$ cat config.mk
export PLATFORM = asap7
export DESIGN_NAME = io_clock_monitor
export DESIGN_NICKNAME = d
export VERILOG_FILES = /design/src/rtl/io_clock_monitor.sv
export SDC_FILE = /design/constraint.sdc
export NUM_CORES = 1
export LEC_CHECK = 0
export BUFFER_PORTS_ARGS = -buffer_cell BUFx3_ASAP7_75t_R
export CORE_MARGIN = 1
export CORE_UTILIZATION = 61
export CORNER = BC
export CTS_BUF_LIST = BUFx8_ASAP7_75t_R
export CTS_CLUSTER_SIZE = 12
export DETAILED_ROUTE_END_ITERATION = 10
export HOLD_SLACK_MARGIN = 15.0
export PLACE_DENSITY = 0.91
export SYNTH_ARGS = -nofsm -noshare
export SYNTH_HDL_FRONTEND = slang
export SYNTH_SLANG_ARGS = --single-unit
$ cat constraint.sdc
# times in ps, capacitances in fF
create_clock -name clk -period 335 [get_ports clk]
set_input_delay 16.75 -clock clk [delete_from_list [all_inputs] [get_ports clk]]
set_output_delay 16.75 -clock clk [all_outputs]
set_load 2 [all_outputs]
$ cat src/rtl/io_clock_monitor.sv
`default_nettype none
// ============================================================================
// Module      : io_clock_monitor
// Description : Health monitor for an external clock. Counts rising edges of
//               the asynchronous mon_clk over a fixed window of clk cycles.
//               Each window reports the count and flags a stopped clock
//               (lost) or an off-frequency clock (out_of_range).
//               Optional feature macro IO_CLOCK_MONITOR_MINMAX_EN adds
//               shortest/longest mon_clk period tracking (period_min/max).
// Revision    : 1.0 - initial release
// ============================================================================
module io_clock_monitor #(
    parameter int GATE_CYCLES = 1000,
    parameter int COUNT_WIDTH = 16,
    parameter int EXP_MIN     = 0,
    parameter int EXP_MAX     = 65535,
    parameter int SYNC_STAGES = 2
) (
    input  logic                   clk,
    input  logic                   rst_n,
    input  logic                   enable,
    input  logic                   mon_clk,
    output logic [COUNT_WIDTH-1:0] count,
    output logic                   valid,
    output logic                   lost,
    output logic                   out_of_range
`ifdef IO_CLOCK_MONITOR_MINMAX_EN
    ,
    output logic [COUNT_WIDTH-1:0] period_min,
    output logic [COUNT_WIDTH-1:0] period_max
`endif
);

    localparam int                     c_gate_w    = (GATE_CYCLES > 1) ? $clog2(GATE_CYCLES) : 1;
    localparam logic [c_gate_w-1:0]    c_gate_last = c_gate_w'(GATE_CYCLES - 1);
    localparam logic [COUNT_WIDTH-1:0] c_cnt_max   = '1;
    localparam logic [32:0]            c_exp_min   = 33'(EXP_MIN);
    localparam logic [32:0]            c_exp_max   = 33'(EXP_MAX);

    typedef enum logic [0:0] {
        ST_IDLE    = 1'b0,
        ST_MEASURE = 1'b1
    } state_t;

    state_t                 r_state;
    state_t                 w_state_next;
    logic                   w_publish;
    logic                   w_clear;
    logic                   w_terminal;

    logic [SYNC_STAGES-1:0] r_sync;
    logic                   r_hist;
    logic [SYNC_STAGES:0]   r_prime;
    logic                   w_edge;

    logic [c_gate_w-1:0]    r_gate;
    logic [COUNT_WIDTH-1:0] r_edge_cnt;
    logic [COUNT_WIDTH-1:0] w_cnt_next;
    logic [32:0]            w_cnt_ext;
    logic                   w_below;
    logic                   w_above;

    // Synchronize mon_clk and keep a history flop; r_prime marks when the
    // history flop holds a genuine post-reset sample, so a mon_clk already
    // high at reset release is not mistaken for a rising edge.
    always_ff @(posedge clk or negedge rst_n) begin
        if (!rst_n) begin
            r_sync  <= '0;
            r_hist  <= 1'b0;
            r_prime <= '0;
        end else begin
            r_sync  <= {r_sync[SYNC_STAGES-2:0], mon_clk};
            r_hist  <= r_sync[SYNC_STAGES-1];
            r_prime <= {r_prime[SYNC_STAGES-1:0], 1'b1};
        end
    end

    assign w_edge     = r_sync[SYNC_STAGES-1] & ~r_hist & r_prime[SYNC_STAGES];
    assign w_terminal = (r_gate == c_gate_last);

    // Edge count including this cycle's edge, saturating instead of wrapping.
    assign w_cnt_next = (w_edge && (r_edge_cnt != c_cnt_max)) ? r_edge_cnt + 1'b1 : r_edge_cnt;
    assign w_cnt_ext  = {{(33-COUNT_WIDTH){1'b0}}, w_cnt_next};
    // count < EXP_MIN written as count+1 <= EXP_MIN so EXP_MIN=0 needs no special case
    assign w_below    = ((w_cnt_ext + 33'd1) <= c_exp_min);
    assign w_above    = (w_cnt_ext > c_exp_max);

    // State register.
    always_ff @(posedge clk or negedge rst_n) begin
        if (!rst_n) begin
            r_state <= ST_IDLE;
        end else begin
            r_state <= w_state_next;
        end
    end

    // Next state: terminal cycle always publishes; a mid-window enable drop
    // abandons the partial window.
    always_comb begin
        w_state_next = r_state;
        w_publish    = 1'b0;
        w_clear      = 1'b0;
        case (r_state)
            ST_IDLE: begin
                w_clear = 1'b1;
                if (enable) begin
                    w_state_next = ST_MEASURE;
                end
            end
            ST_MEASURE: begin
                if (w_terminal) begin
                    w_publish = 1'b1;
                    w_clear   = 1'b1;
                    if (!enable) begin
                        w_state_next = ST_IDLE;
                    end
                end else if (!enable) begin
                    w_clear      = 1'b1;
                    w_state_next = ST_IDLE;
                end
            end
            default: begin
                w_clear      = 1'b1;
                w_state_next = ST_IDLE;
            end
        endcase
    end

    // Gate/edge counters and per-window published results.
    always_ff @(posedge clk or negedge rst_n) begin
        if (!rst_n) begin
            r_gate       <= '0;
            r_edge_cnt   <= '0;
            count        <= '0;
            valid        <= 1'b0;
            lost         <= 1'b0;
            out_of_range <= 1'b0;
        end else begin
            valid <= w_publish;
            if (w_publish) begin
                count        <= w_cnt_next;
                lost         <= (w_cnt_next == '0);
                out_of_range <= w_below | w_above;
            end
            if (w_clear) begin
                r_gate     <= '0;
                r_edge_cnt <= '0;
            end else begin
                r_gate     <= r_gate + 1'b1;
                r_edge_cnt <= w_cnt_next;
            end
        end
    end

`ifdef IO_CLOCK_MONITOR_MINMAX_EN
    logic [COUNT_WIDTH-1:0] r_period;
    logic [COUNT_WIDTH-1:0] r_pmin;
    logic [COUNT_WIDTH-1:0] r_pmax;
    logic [COUNT_WIDTH-1:0] w_pmin_next;
    logic [COUNT_WIDTH-1:0] w_pmax_next;
    logic                   r_armed;
    logic                   w_meas_edge;

    assign w_meas_edge = w_edge & (r_state == ST_MEASURE);

    // Fold the period ending on this cycle's edge into the trackers.
    always_comb begin
        w_pmin_next = r_pmin;
        w_pmax_next = r_pmax;
        if (w_meas_edge && r_armed) begin
            if (r_period < r_pmin) begin
                w_pmin_next = r_period;
            end
            if (r_period > r_pmax) begin
                w_pmax_next = r_period;
            end
        end
    end

    // Period counter and trackers; every window only measures periods that
    // begin inside it, so a window with fewer than two edges publishes the
    // empty markers (all-ones / zero).
    always_ff @(posedge clk or negedge rst_n) begin
        if (!rst_n) begin
            r_period   <= '0;
            r_armed    <= 1'b0;
            r_pmin     <= '1;
            r_pmax     <= '0;
            period_min <= '1;
            period_max <= '0;
        end else begin
            if (w_publish) begin
                period_min <= w_pmin_next;
                period_max <= w_pmax_next;
            end
            if (w_clear) begin
                r_period <= '0;
                r_armed  <= 1'b0;
                r_pmin   <= '1;
                r_pmax   <= '0;
            end else begin
                r_pmin <= w_pmin_next;
                r_pmax <= w_pmax_next;
                if (w_meas_edge) begin
                    r_period <= COUNT_WIDTH'(1);
                    r_armed  <= 1'b1;
                end else if (r_period != c_cnt_max) begin
                    r_period <= r_period + 1'b1;
                end
            end
        end
    end
`endif

endmodule
`default_nettype wire
# After elaboration in Yosys (flattened, before gate mapping)
# Index checks and enable logic that the tools add are counted.
# totals
output_inout_bits	19
ramBits	0
ff_bits	52
n_memories	0
mem_bits_ro	0
latch_bits	0
# classes
order_cmp	2
n_eq_ne	2
n_addsub	3
n_div	0
shifts	0
n_reduce_logical	2
muxes	9
mul	0
n_bitwise	5
# ops
op	n
two-way mux 16 bit	2
adder 16 x 1 -> 17 bit (second input constant)	1
less-or-equal comparator 17 x 1 -> 1 bit (second input constant)	1
adder 16 x 1 -> 16 bit (second input constant)	1
greater-than comparator 16 bit (second input constant)	1
zero test 16 bit	1
inequality test 16 bit (second input constant)	1
adder 10 x 1 -> 10 bit (second input constant)	1
equality test 10 bit (second input constant)	1
two-way mux 10 bit	1
two-way mux 1 bit	5
AND 1 bit	2
NOT 1 bit	2
case mux 1 bit (2 select lines)	1
logical AND 1 bit	1
bitwise OR 1 bit	1

# Longest topological paths before layout
# Gate-level depths: netlist of the first run.
# depth
ltp_word	8
mapped_depth	9
depth_no_buf	7

# Worst setup path after synthesis of the first run
# No wires, ideal clock.
# synth_path
path_kind	register -> register
startpoint	register r_edge_cnt[1]
endpoint	register lost
setup_time_ps	14.7
required_time_ps	320.3
path_slack_ps	90.0
stages_incl_launch_ff	7
t_arrival_ps	230.3
path_cell_list	DFFASRHQNx1 -> OR4x2 -> OR4x1 -> OR3x1 -> XNOR2x2 -> AND5x1 -> AO31x2
# synth_between
elab_chain_len	4
# synth_lines
element	line	text
start, declared	57	logic [COUNT_WIDTH-1:0] r_edge_cnt;
start signal, assigned	150	r_edge_cnt <= w_cnt_next;
branches (longest 2 deep; another with adder 16 x 1 -> 16 bit)	--	
two-way mux 16 bit (*)	82	assign w_cnt_next = (w_edge && (r_edge_cnt != c_cnt_max)) ? r_edge_cnt + 1'b1 : r_edge_cnt;
zero test 16 bit (*)	142	lost <= (w_cnt_next == '0);
end signal, assigned	142	
end, declared	25	output logic lost,
# Every way passes the cells marked *.
# A chain may end at the register's enable or synchronous reset.

# Worst setup path in the final report of the first run
# Same ends and word-level chain as after synthesis.

==> metrics.yaml, run 1 <==
n_antenna_cell: 0
dieArea_um2: 97.4
critical_path.max_fanout: 8
crit_path_end_kind: "register"
cap_violations: 0
r2r-start: "r_edge_cnt[1]$_DFF_PN0_"
hold_depth: 5
reg2reg_setup_slack_ps: 68
relSlewSlack: 0.495
die_y_um: 9.87
core_area_um2: 59.2
cp.required_ps: 360
dp_hpwl_um: 421
hp-class: "in2reg"
min_delay_worst_endpoint: "r_sync[0]$_DFF_PN0_"
nFillCells: 294
syn_inst: 248
row_count: 28
clk_latency_ps: 38
reg2reg_to: "lost$_DFFE_PN0P_"
rsz0062_at_grt: "no"
peakVddDrop_mv: 2.22
final-hold-violation-count: 0
port_buffers: 21
synth_area_um2: 37.8
totalWireLength_um: 592
fmax_mhz: 3750
cts_buffers: 5
critPathKind: "reg2reg"
drive_gt1_frac: 0.325
grt_pass1_vias: 2226
asyncSetResetFlopFracSynth: 1.00
place_ws_ps: 74.1
ys_types: 35
cp-start-kind: "register"
placed_cell_area_um2: 42.6
finalCriticalPeriod_ps: 267
stdcell_area_um2: 44.7
cts_sinks: 51
vias_per_cell: 6.32
min_from: "mon_clk"
htreeDepth: 2
fin_setup_tns_ps: 0
slowest_stage: "DFFASRHQNx1"
clk_path_buf_depth: 2
setup_violations: 0
grtUsageTotal: 0.0772
finalCritPeriodShare: 0.796
fin_skew_ps: 2.62
synth_seq_cells: 51
layout_setup_ws_ps: 68.3
grt_pass1_wl_um: 988
postRouteAntennaNets: 0
start_util: 0.638
grt_overflow: 0
synth_top_area_frac: 0.512
status: "finished, final reports clean"
die_w_um: 9.87
drcViolationCount: 0
path_cells: "OR4x2, OR4x1, AOI211x1, XOR2x1, AND5x1, AO31x2"
clkTransAtPathRegs_ps: 15
power_density_mw_per_mm2: 7350
p_leak_nw: 21.9
rr_worst_depth: 6
final_max_slew_viol_count: 0
gp_congestion: 0.536
cts.repair.resized: 0
worst_ep_arrival_time_ps: 292
grt_max_degree: 52
syn_area_per_cell_um2: 0.152
max_stage_delay_ps: 51
dr.pass1.iters: 3
nNetsFinal: 332
ys_warn_count: 1
clock-root-buffer: "BUFx8"
fin_cells: 385
ys_seq_area_frac: 0.512
drt_iter0_markers: 50
wire_per_inst_um: 1.54
placed_cells: 367
pin_count: 23
cts_tree: "done"
vias: 2434
synth_area_leaders: "DFFASRHQNx1 51%, AND2x2 8.6%, INVx1 3.7%, AO21x1 3.2%, OR4x1 3.2%"
worst_pin_slew_ps: 161
area_growth_pct: 18.3
yosys_most_used_dff: "DFFASRHQNx1"
synth_top_cell_by_area: "DFFASRHQNx1"
[cell families (layout without fill, tap and decap cells)]
family	after synthesis	in the layout	synth area share
AOI/OAI and AO/OA	40	40	0.128
xor gates and xnor gates	10	10	0.0428
buffers and inverters	42	72	0.0614
DFF	51	51	0.512
other	2	53	0.00232
and+or+nand+nor	103	103	0.254
[synth_stat cells (all sizes together) (2+ instances only)]
library cell and instances:
OAI21 8, AND2 37, AOI221 2, AO21 14
AND3 11, NOR2 6, DFFASRHQN 51, XNOR2 5
XOR2 5, NOR3 2, AOI21 3, NAND2 12
OR3 7, OR5 3, AO31 2, INV 33
AND5 2, OA21 6, OR4 13, OR2 9
BUF 9
[critical path: cells and delay by family (launching register included)]
kind	cells	cell delay, ps
AO/OA/AOI/OAI	2	53
XOR/XNOR	1	21
flip-flops	1	51
AND/OR/NAND/NOR	3	126
[how the worst max path moves through the flow]
stage / start / to / slack [ps] / cells after the start
floorplan: r_edge_cnt[1]$_DFF_PN0_ / lost$_DFFE_PN0P_ / 90 / 6
global placement: r_edge_cnt[1]$_DFF_PN0_ / lost$_DFFE_PN0P_ / 79 / 6
detailed placement: r_edge_cnt[1]$_DFF_PN0_ / lost$_DFFE_PN0P_ / 74 / 6
CTS: r_edge_cnt[1]$_DFF_PN0_ / lost$_DFFE_PN0P_ / 70 / 6
global route: r_edge_cnt[1]$_DFF_PN0_ / lost$_DFFE_PN0P_ / 63 / 6
finish: r_edge_cnt[1]$_DFF_PN0_ / lost$_DFFE_PN0P_ / 68 / 6
[layout by cell type, fill, tap and decap left out, types with 2 or more instances in the layout]
cell          n
AND2x2       37
AND3x1       11
AND5x1        2
AO21x1       14
AO31x2        2
AOI21x1       3
AOI221x1      2
BUFx2        10
BUFx3        21
BUFx8         7
DFFASRHQNx1  51
INVx1        32
NAND2x1      12
NOR2x1        5
NOR3x1        2
OA21x2        6
OAI21x1       8
OR2x2         9
OR3x1         7
OR4x1        12
OR5x1         3
TIEHIx1      52
XNOR2x2       5
XOR2x2        4
[metrics by stage]
stage | power [mW] | util | hold slack [ps]
global route | 0.337 | 0.755 | 23.5
global placement | 0.157 | 0.720 | 17.0
finish | 0.328 | 0.755 | 24.1
floorplan | 0.152 | - | -0.153
CTS | 0.329 | 0.755 | 23.8
detailed placement | 0.158 | 0.720 | 17.2
[repair_timing]
item / 4_1_cts / 5_1_grt
endpoints found under the setup margin: 0 / 0
setup buffers: 0 / 0
endpoints found under the hold margin: 54 / 0
hold buffers: 10 / 0
[registers in the layout, summed over array words and instances, names as in the netlist]
name / count
count: 16
lost: 1
r_edge_cnt: 16
r_gate: 10
r_hist: 1
r_prime: 3
r_state: 1
r_sync: 2
valid: 1
[metal layers]
| layer | vias up | GRT usage | wire (µm) |
|---|---|---|---|
| M1 | 920 | - | - |
| M2 | 1347 | 0.173 | 210 |
| M3 | 147 | 0.159 | 303 |
| M4 | 20 | 0.0252 | 68 |
| M5 | 0 | 0.0202 | 10 |
| M6 | 0 | 0 | 0 |
| M7 | - | 0 | 0 |
[where the power goes]
part           internal, mW  switching [mW]  total, mW
Clock                0.0963          0.0750      0.171
Combinational       0.00570          0.0153     0.0210
Sequential            0.134         0.00180      0.136
[cell type report]
cell class | instances | area (µm²) | area share
sequential | 51 | 19.3 | 0.433
multi-input combinational | 153 | 16.0 | 0.359
timing repair buffer | 31 | 2.57 | 0.0574
tie | 53 | 2.32 | 0.0519
tap | 56 | 1.63 | 0.0366
inverter | 33 | 1.47 | 0.0330
clock buffer | 7 | 1.22 | 0.0274
clock inverter | 1 | 0.0875 | 0.00196
Note: power is estimated with default switching activity, not from simulation.
==> run 2: changes to the inputs <==
--- a/config.mk
+++ b/config.mk
@@ -7,13 +7,13 @@
 export LEC_CHECK = 0
 export BUFFER_PORTS_ARGS = -buffer_cell BUFx3_ASAP7_75t_R
 export CORE_MARGIN = 1
-export CORE_UTILIZATION = 61
+export CORE_UTILIZATION = 56
 export CORNER = BC
 export CTS_BUF_LIST = BUFx8_ASAP7_75t_R
 export CTS_CLUSTER_SIZE = 12
 export DETAILED_ROUTE_END_ITERATION = 10
 export HOLD_SLACK_MARGIN = 15.0
-export PLACE_DENSITY = 0.91
+export PLACE_DENSITY = 0.88
 export SYNTH_ARGS = -nofsm -noshare
 export SYNTH_HDL_FRONTEND = slang
 export SYNTH_SLANG_ARGS = --single-unit
==> constraint.sdc (replaced) <==
# times in ps, capacitances in fF
create_clock -name clk -period 242 [get_ports clk]
set_input_delay 12.1 -clock clk [delete_from_list [all_inputs] [get_ports clk]]
set_output_delay 12.1 -clock clk [all_outputs]
set_load 2 [all_outputs]
==> run 2 against run 1 <==
Compared with the run above:
- cell area is 4.9% higher
- register-to-register slack lost 65 ps
- global-route usage increased by 0.24 points
- non-clock buffer count rose by 26
- critical path type unchanged
- combinational power grew 45%
- core utilization shrank 4.5 points
- fmax rose by 12%
- sequential share of layout area decreased by 2.0 points
- largest power group unchanged
- via count rose by 4.3%
- hold slack got worse by 4.9 ps
- highest routed layer unchanged
- sequential power rose by 38%
- clock skew is essentially flat
==> metrics.yaml, run 2 (synthesized netlist as in run 1, its figures left out) <==
nNetsFinal: 358
peakVddDrop_mv: 4.22
clk_latency_ps: 38
power_density_mw_per_mm2: 9100
reg_top3: "count: 16 flops, r_edge_cnt: 16 flops, r_gate: 10 flops"
grt_pass1_vias: 2363
cts_sinks: 51
drt_iter0_markers: 58
p_leak_nw: 25.6
worst_pin_slew_ps: 170
clock-root-buffer: "BUFx8"
grt_max_degree: 52
layout_commonest_cell: "TIEHIx1"
finalCritPeriodShare: 0.985
cap_violations: 0
area_growth_pct: 24.0
critPathKind: "reg2reg"
layout_common_cells: "52 x TIEHIx1, 51 x DFFASRHQNx1, 47 x BUFx3, 37 x AND2x2, 32 x INVx1"
fin_skew_ps: 2.67
fmax_mhz: 4200
cts_tree: "done"
final_max_slew_viol_count: 0
fin_setup_tns_ps: 0
n_antenna_cell: 0
finalCriticalPeriod_ps: 238
start_util: 0.572
vias_per_cell: 6.12
relSlewSlack: 0.469
rr_worst_depth: 6
crit_top_cell: "OR4x1"
grtUsageTotal: 0.0796
core_area_um2: 66.0
gp_congestion: 0.575
critical_path.max_fanout: 6
rsz0062_at_grt: "no"
cp-start-kind: "register"
final-hold-violation-count: 0
path_cells: "OR4x1, OR4x1, OR3x2, XNOR2x2, AND5x1, AO31x2"
grt_pass1_wl_mm: 1.05
clkTransAtPathRegs_ps: 15
path_depth: 6
clk_path_buf_depth: 2
crit_family: "simple AND/OR/NAND/NOR gates"
cts_buffers: 5
stdcell_area_um2: 46.9
status: "finished, final reports clean"
port_buffers: 21
die_y_um: 10.2
totalWireLength_um: 626
row_count: 30
drcViolationCount: 0
dieArea_um2: 104
grt_overflow: 0
cp.required_ps: 266
max_stage_delay_ps: 58
vias: 2538
hold_depth: 5
hp-class: "in2reg"
dp_hpwl_um: 444
final_util: 0.709
wire_per_inst_um: 1.51
pin_count: 23
crit_path_end_kind: "register"
path_buf_inv: 0
dr.pass1.iters: 3
die_w_um: 10.2
worst_ep_arrival_time_ps: 262
htreeDepth: 2
slowest_stage: "DFFASRHQNx1"
drive_gt1_frac: 0.377
placed_cell_area_um2: 44.6
setup_violations: 0
postRouteAntennaNets: 0
==> run 2: power by group <==
group	internal [mW]	switching, mW	total (mW)
Clock	0.100	0.107	0.207
Sequential	0.186	0.00252	0.188
Combinational	0.00887	0.0216	0.0305
==> run 2: final cells by class <==
cell class                      instances  area [µm²]
Clock buffer                            5       0.875
Fill cell                             321        19.2
Multi-Input combinational cell        153        16.1
Timing Repair Buffer                   57        4.84
Inverter                               33        1.47
Tap cell                               60        1.75
Sequential cell                        51        19.3
Clock inverter                          3       0.219
Tie cell                               53        2.32
==> run 2: final timing paths <==
| check | startpoint | end | slack (ps) |
|---|---|---|---|
| min | mon_clk | r_sync[0]$_DFF_PN0_ | 19 |
| max | r_edge_cnt[6]$_DFF_PN0_ | lost$_DFFE_PN0P_ | 4 |
| min reg2reg | r_sync[0]$_DFF_PN0_ | r_sync[1]$_DFF_PN0_ | 31 |
| max reg2reg | r_edge_cnt[6]$_DFF_PN0_ | lost$_DFFE_PN0P_ | 4 |
| min in group asynchronous | rst_n | count[6]$_DFFE_PN0P_ | 26 |
| max in group asynchronous | rst_n | count[3]$_DFFE_PN0P_ | 179 |
==> run 2: through the flow <==
stage / setup WS [ps] / cells / hold WS [ps] / total power [mW]
2_1_floorplan: 0.442 / 299 / -4.80 / 0.210
3_3_place_gp: 5.75 / 392 / 12.3 / 0.219
3_5_place_dp: 3.56 / 392 / 12.3 / 0.219
4_1_cts: 0.0537 / 410 / 18.2 / 0.427
5_1_grt: 0.695 / 415 / 18.8 / 0.439
6_report: 3.70 / 415 / 19.3 / 0.426
==> run 2: what timing repair did <==
action / CTS / global route
setup endpoints to repair: 0 / 1
hold endpoints to repair: 60 / 0
setup buffers: 0 / 5
hold buffers: 10 / 0
gates resized for setup: 0 / 1
==> run 2: worst min-delay path, delay by kind of cell <==
family	cells	cell delay, ps
buffers and inverters	5	58
==> run 2: layer usage <==
layer	track usage	wire length (µm)
M7	0	0
M3	0.155	306
M4	0.0252	75
M6	0	0
M5	0.0213	14
M2	0.190	229
==> run 3: changes to the inputs <==
--- a/config.mk
+++ b/config.mk
@@ -5,6 +5,7 @@
 export SDC_FILE = /design/constraint.sdc
 export NUM_CORES = 1
 export LEC_CHECK = 0
+export ABC_AREA = 1
 export BUFFER_PORTS_ARGS = -buffer_cell BUFx3_ASAP7_75t_R
 export CORE_MARGIN = 1
 export CORE_UTILIZATION = 56
@@ -12,7 +13,7 @@
 export CTS_BUF_LIST = BUFx8_ASAP7_75t_R
 export CTS_CLUSTER_SIZE = 12
 export DETAILED_ROUTE_END_ITERATION = 10
-export HOLD_SLACK_MARGIN = 15.0
+export HOLD_SLACK_MARGIN = 2.0
 export PLACE_DENSITY = 0.88
 export SYNTH_ARGS = -nofsm -noshare
 export SYNTH_HDL_FRONTEND = slang
==> run 3 against run 2 <==
Compared with the run above:
- die area up 11%
- combinational power up 23%
- clock skew down 0.31 ps
- sequential share of layout area down 3.8 points
- count of clock-buffer cells in the layout unchanged
- synthesized cell count up 32%
- power up 3.8%
- via count up 13%
==> metrics.yaml, run 3 <==
grtUsageTotal: 0.0832
worst_pin_slew_ps: 114
cts_buffers: 5
synth_comb_area_leader: "simple AND/OR/NAND/NOR gates"
clkTransAtPathRegs_ps: 15
syn_inst: 327
port_buffers: 21
synth_top_area_frac: 0.448
synth.most_common_cell: "NOR2x1"
layout_commonest_cell: "NOR2x1"
combPwrFrac: 0.085
relSlewSlack: 0.644
p_sw_frac: 0.324
htreeDepth: 2
finalCritPeriodShare: 0.979
setup_violations: 0
drive_gt1_frac: 0.201
dr.pass1.iters: 2
cp.required_ps: 266
synth_seq_cells: 51
vias: 2878
critPathKind: "reg2reg"
synth_area_um2: 43.2
cts_tree: "done"
clkPwrFrac: 0.490
final-hold-violation-count: 0
yosys-top-cells-count: "62 x NOR2x1, 56 x INVx1, 51 x DFFASRHQNx1, 44 x NAND2x1, 23 x AO21x1"
synth_top_cell_by_area: "DFFASRHQNx1"
layout_setup_ws_ps: 5.08
grt_pass1_vias: 2699
dp_hpwl_um: 584
power_density_mw_per_mm2: 8560
dieArea_um2: 116
gp_congestion: 0.597
rsz0062_at_grt: "no"
register_area_um2: 19.3
final_util: 0.683
clk_path_buf_depth: 2
area_growth_pct: 19.5
fin_cells: 486
multi_input_area_um2: 20.3
synth_area_leaders: "DFFASRHQNx1 45%, NOR2x1 13%, NAND2x1 8.9%, INVx1 5.7%, AO21x1 4.7%"
synth_compound_area_frac: 0.119
place_ws_ps: 14.2
synthSimpleGateAreaFrac: 0.335
core_area_um2: 75.6
die_w_um: 10.8
yosys_most_used_dff: "DFFASRHQNx1"
syn_area_per_cell_um2: 0.132
clock-root-buffer: "BUFx8"
status: "finished, final reports clean"
finalCriticalPeriod_ps: 237
grt_pass1_wl_mm: 1.22
synth_adder_area_share: 0
worst_ep_arrival_time_ps: 260
p_total_mw: 0.442
fin_setup_tns_ps: 0
cts.repair.resized: 0
n_antenna_cell: 0
row_count: 32
crit_path_end_kind: "register"
drt_iter0_markers: 45
ys_seq_area_frac: 0.448
ys_warn_count: 1
drcViolationCount: 0
fmax_mhz: 4220
intPower_mw: 0.299
vias_per_cell: 5.92
layout_common_cells: "62 x NOR2x1, 56 x INVx1, 52 x TIEHIx1, 51 x DFFASRHQNx1, 44 x NAND2x1"
final_max_slew_viol_count: 0
p_seq_frac: 0.426
critical_path.max_fanout: 15
ys_types: 25
grt_overflow: 0
pin_count: 23
synthXorXnorAreaFrac: 0.0148
cp-start-kind: "register"
wire_per_inst_um: 1.51
cts_sinks: 51
fin_skew_ps: 2.36
hp-class: "in2async"
grt_max_degree: 52
postRouteAntennaNets: 0
nNetsFinal: 425
peakVddDrop_mv: 4.46
p_leak_nw: 25.9
reg_top3: "count: 16 flops, r_edge_cnt: 16 flops, r_gate: 10 flops"
start_util: 0.572
die_y_um: 10.8
clk_latency_ps: 38
nFillCells: 359
placed_cells: 471
cap_violations: 0
asyncSetResetFlopFracSynth: 1.00
totalWireLength_um: 735
p_sw_mw: 0.143
[run 3: critical path, cell delays in order (launching register included)]
cell,delay [ps]
DFFASRHQNx1,53
NOR2x2,20
NAND2x2,20
NOR2x2,18
AOI21x1,15
BUFx6f,22
XOR2x2,33
NAND2x1,8
NOR2x1,10
NAND2x1,8
OAI21x1,9
[run 3: timing repair]
item	CTS	global route
hold buffers	7	0
endpoints found under the hold margin	54	0
setup buffers	0	0
[run 3: power by group through the flow]
stage	logic [mW]	registers [mW]	clock network [mW]
floorplan	0.0245	0.193	0
global placement	0.0340	0.193	0
detailed placement	0.0343	0.193	0
CTS	0.0368	0.189	0.218
global route	0.0395	0.188	0.226
finish	0.0374	0.188	0.217
[run 3: layout make-up]
| type | count | area share |
|---|---|---|
| multi-input cells | 205 | 0.392 |
| flip-flops and latches | 51 | 0.374 |
| repair buffers | 48 | 0.0816 |
| inverters | 57 | 0.0486 |
| tie cells | 53 | 0.0449 |
| well taps | 64 | 0.0361 |
| clock buffers | 5 | 0.0169 |
| clock inverters | 3 | 0.00536 |
[run 3: cell families (layout without fill, tap and decap cells)]
group	Yosys count	count (layout)
AOI/OAI and AO/OA	50	50
buffers and inverters	69	113
other	2	53
DFF	51	51
xor gates and xnor gates	4	4
and+or+nand+nor	151	151
[run 3: worst paths after layout]
| check | startpoint | endpoint | slack (ps) | cells after the start |
|---|---|---|---|---|
| setup / recovery | r_edge_cnt[1]$_DFF_PN0_ | lost$_DFFE_PN0P_ | 5 | 10 |
| hold / removal | rst_n | count[9]$_DFFE_PN0P_ | 0.7 | 2 |
| setup reg to reg | r_edge_cnt[1]$_DFF_PN0_ | lost$_DFFE_PN0P_ | 5 | 10 |
| hold reg to reg | r_prime[1]$_DFF_PN0_ | r_prime[2]$_DFF_PN0_ | 32 | 1 |
| max in group asynchronous | rst_n | r_gate[0]$_DFF_PN0_ | 214 | 2 |
| min in group clk | mon_clk | r_sync[0]$_DFF_PN0_ | 8 | 4 |
[run 3: metal layers]
| metal | GRT usage | vias to the layer above | wire (µm) |
|---|---|---|---|
| M6 | 0 | 0 | 0 |
| M2 | 0.179 | 1563 | 253 |
| M1 | - | 1120 | - |
| M3 | 0.183 | 170 | 389 |
| M5 | 0.0226 | 0 | 22 |
| M7 | 0 | - | 0 |
| M4 | 0.0196 | 25 | 70 |
[run 3: per-stage QoR]
step / area, µm² / hold slack, ps
after detailed placement: 50.0 / 12.4
after global placement: 50.0 / 12.4
final: 51.6 / 0.744
after global routing: 51.6 / 4.82
after CTS: 51.6 / 4.27
after floorplan: 45.4 / -4.80
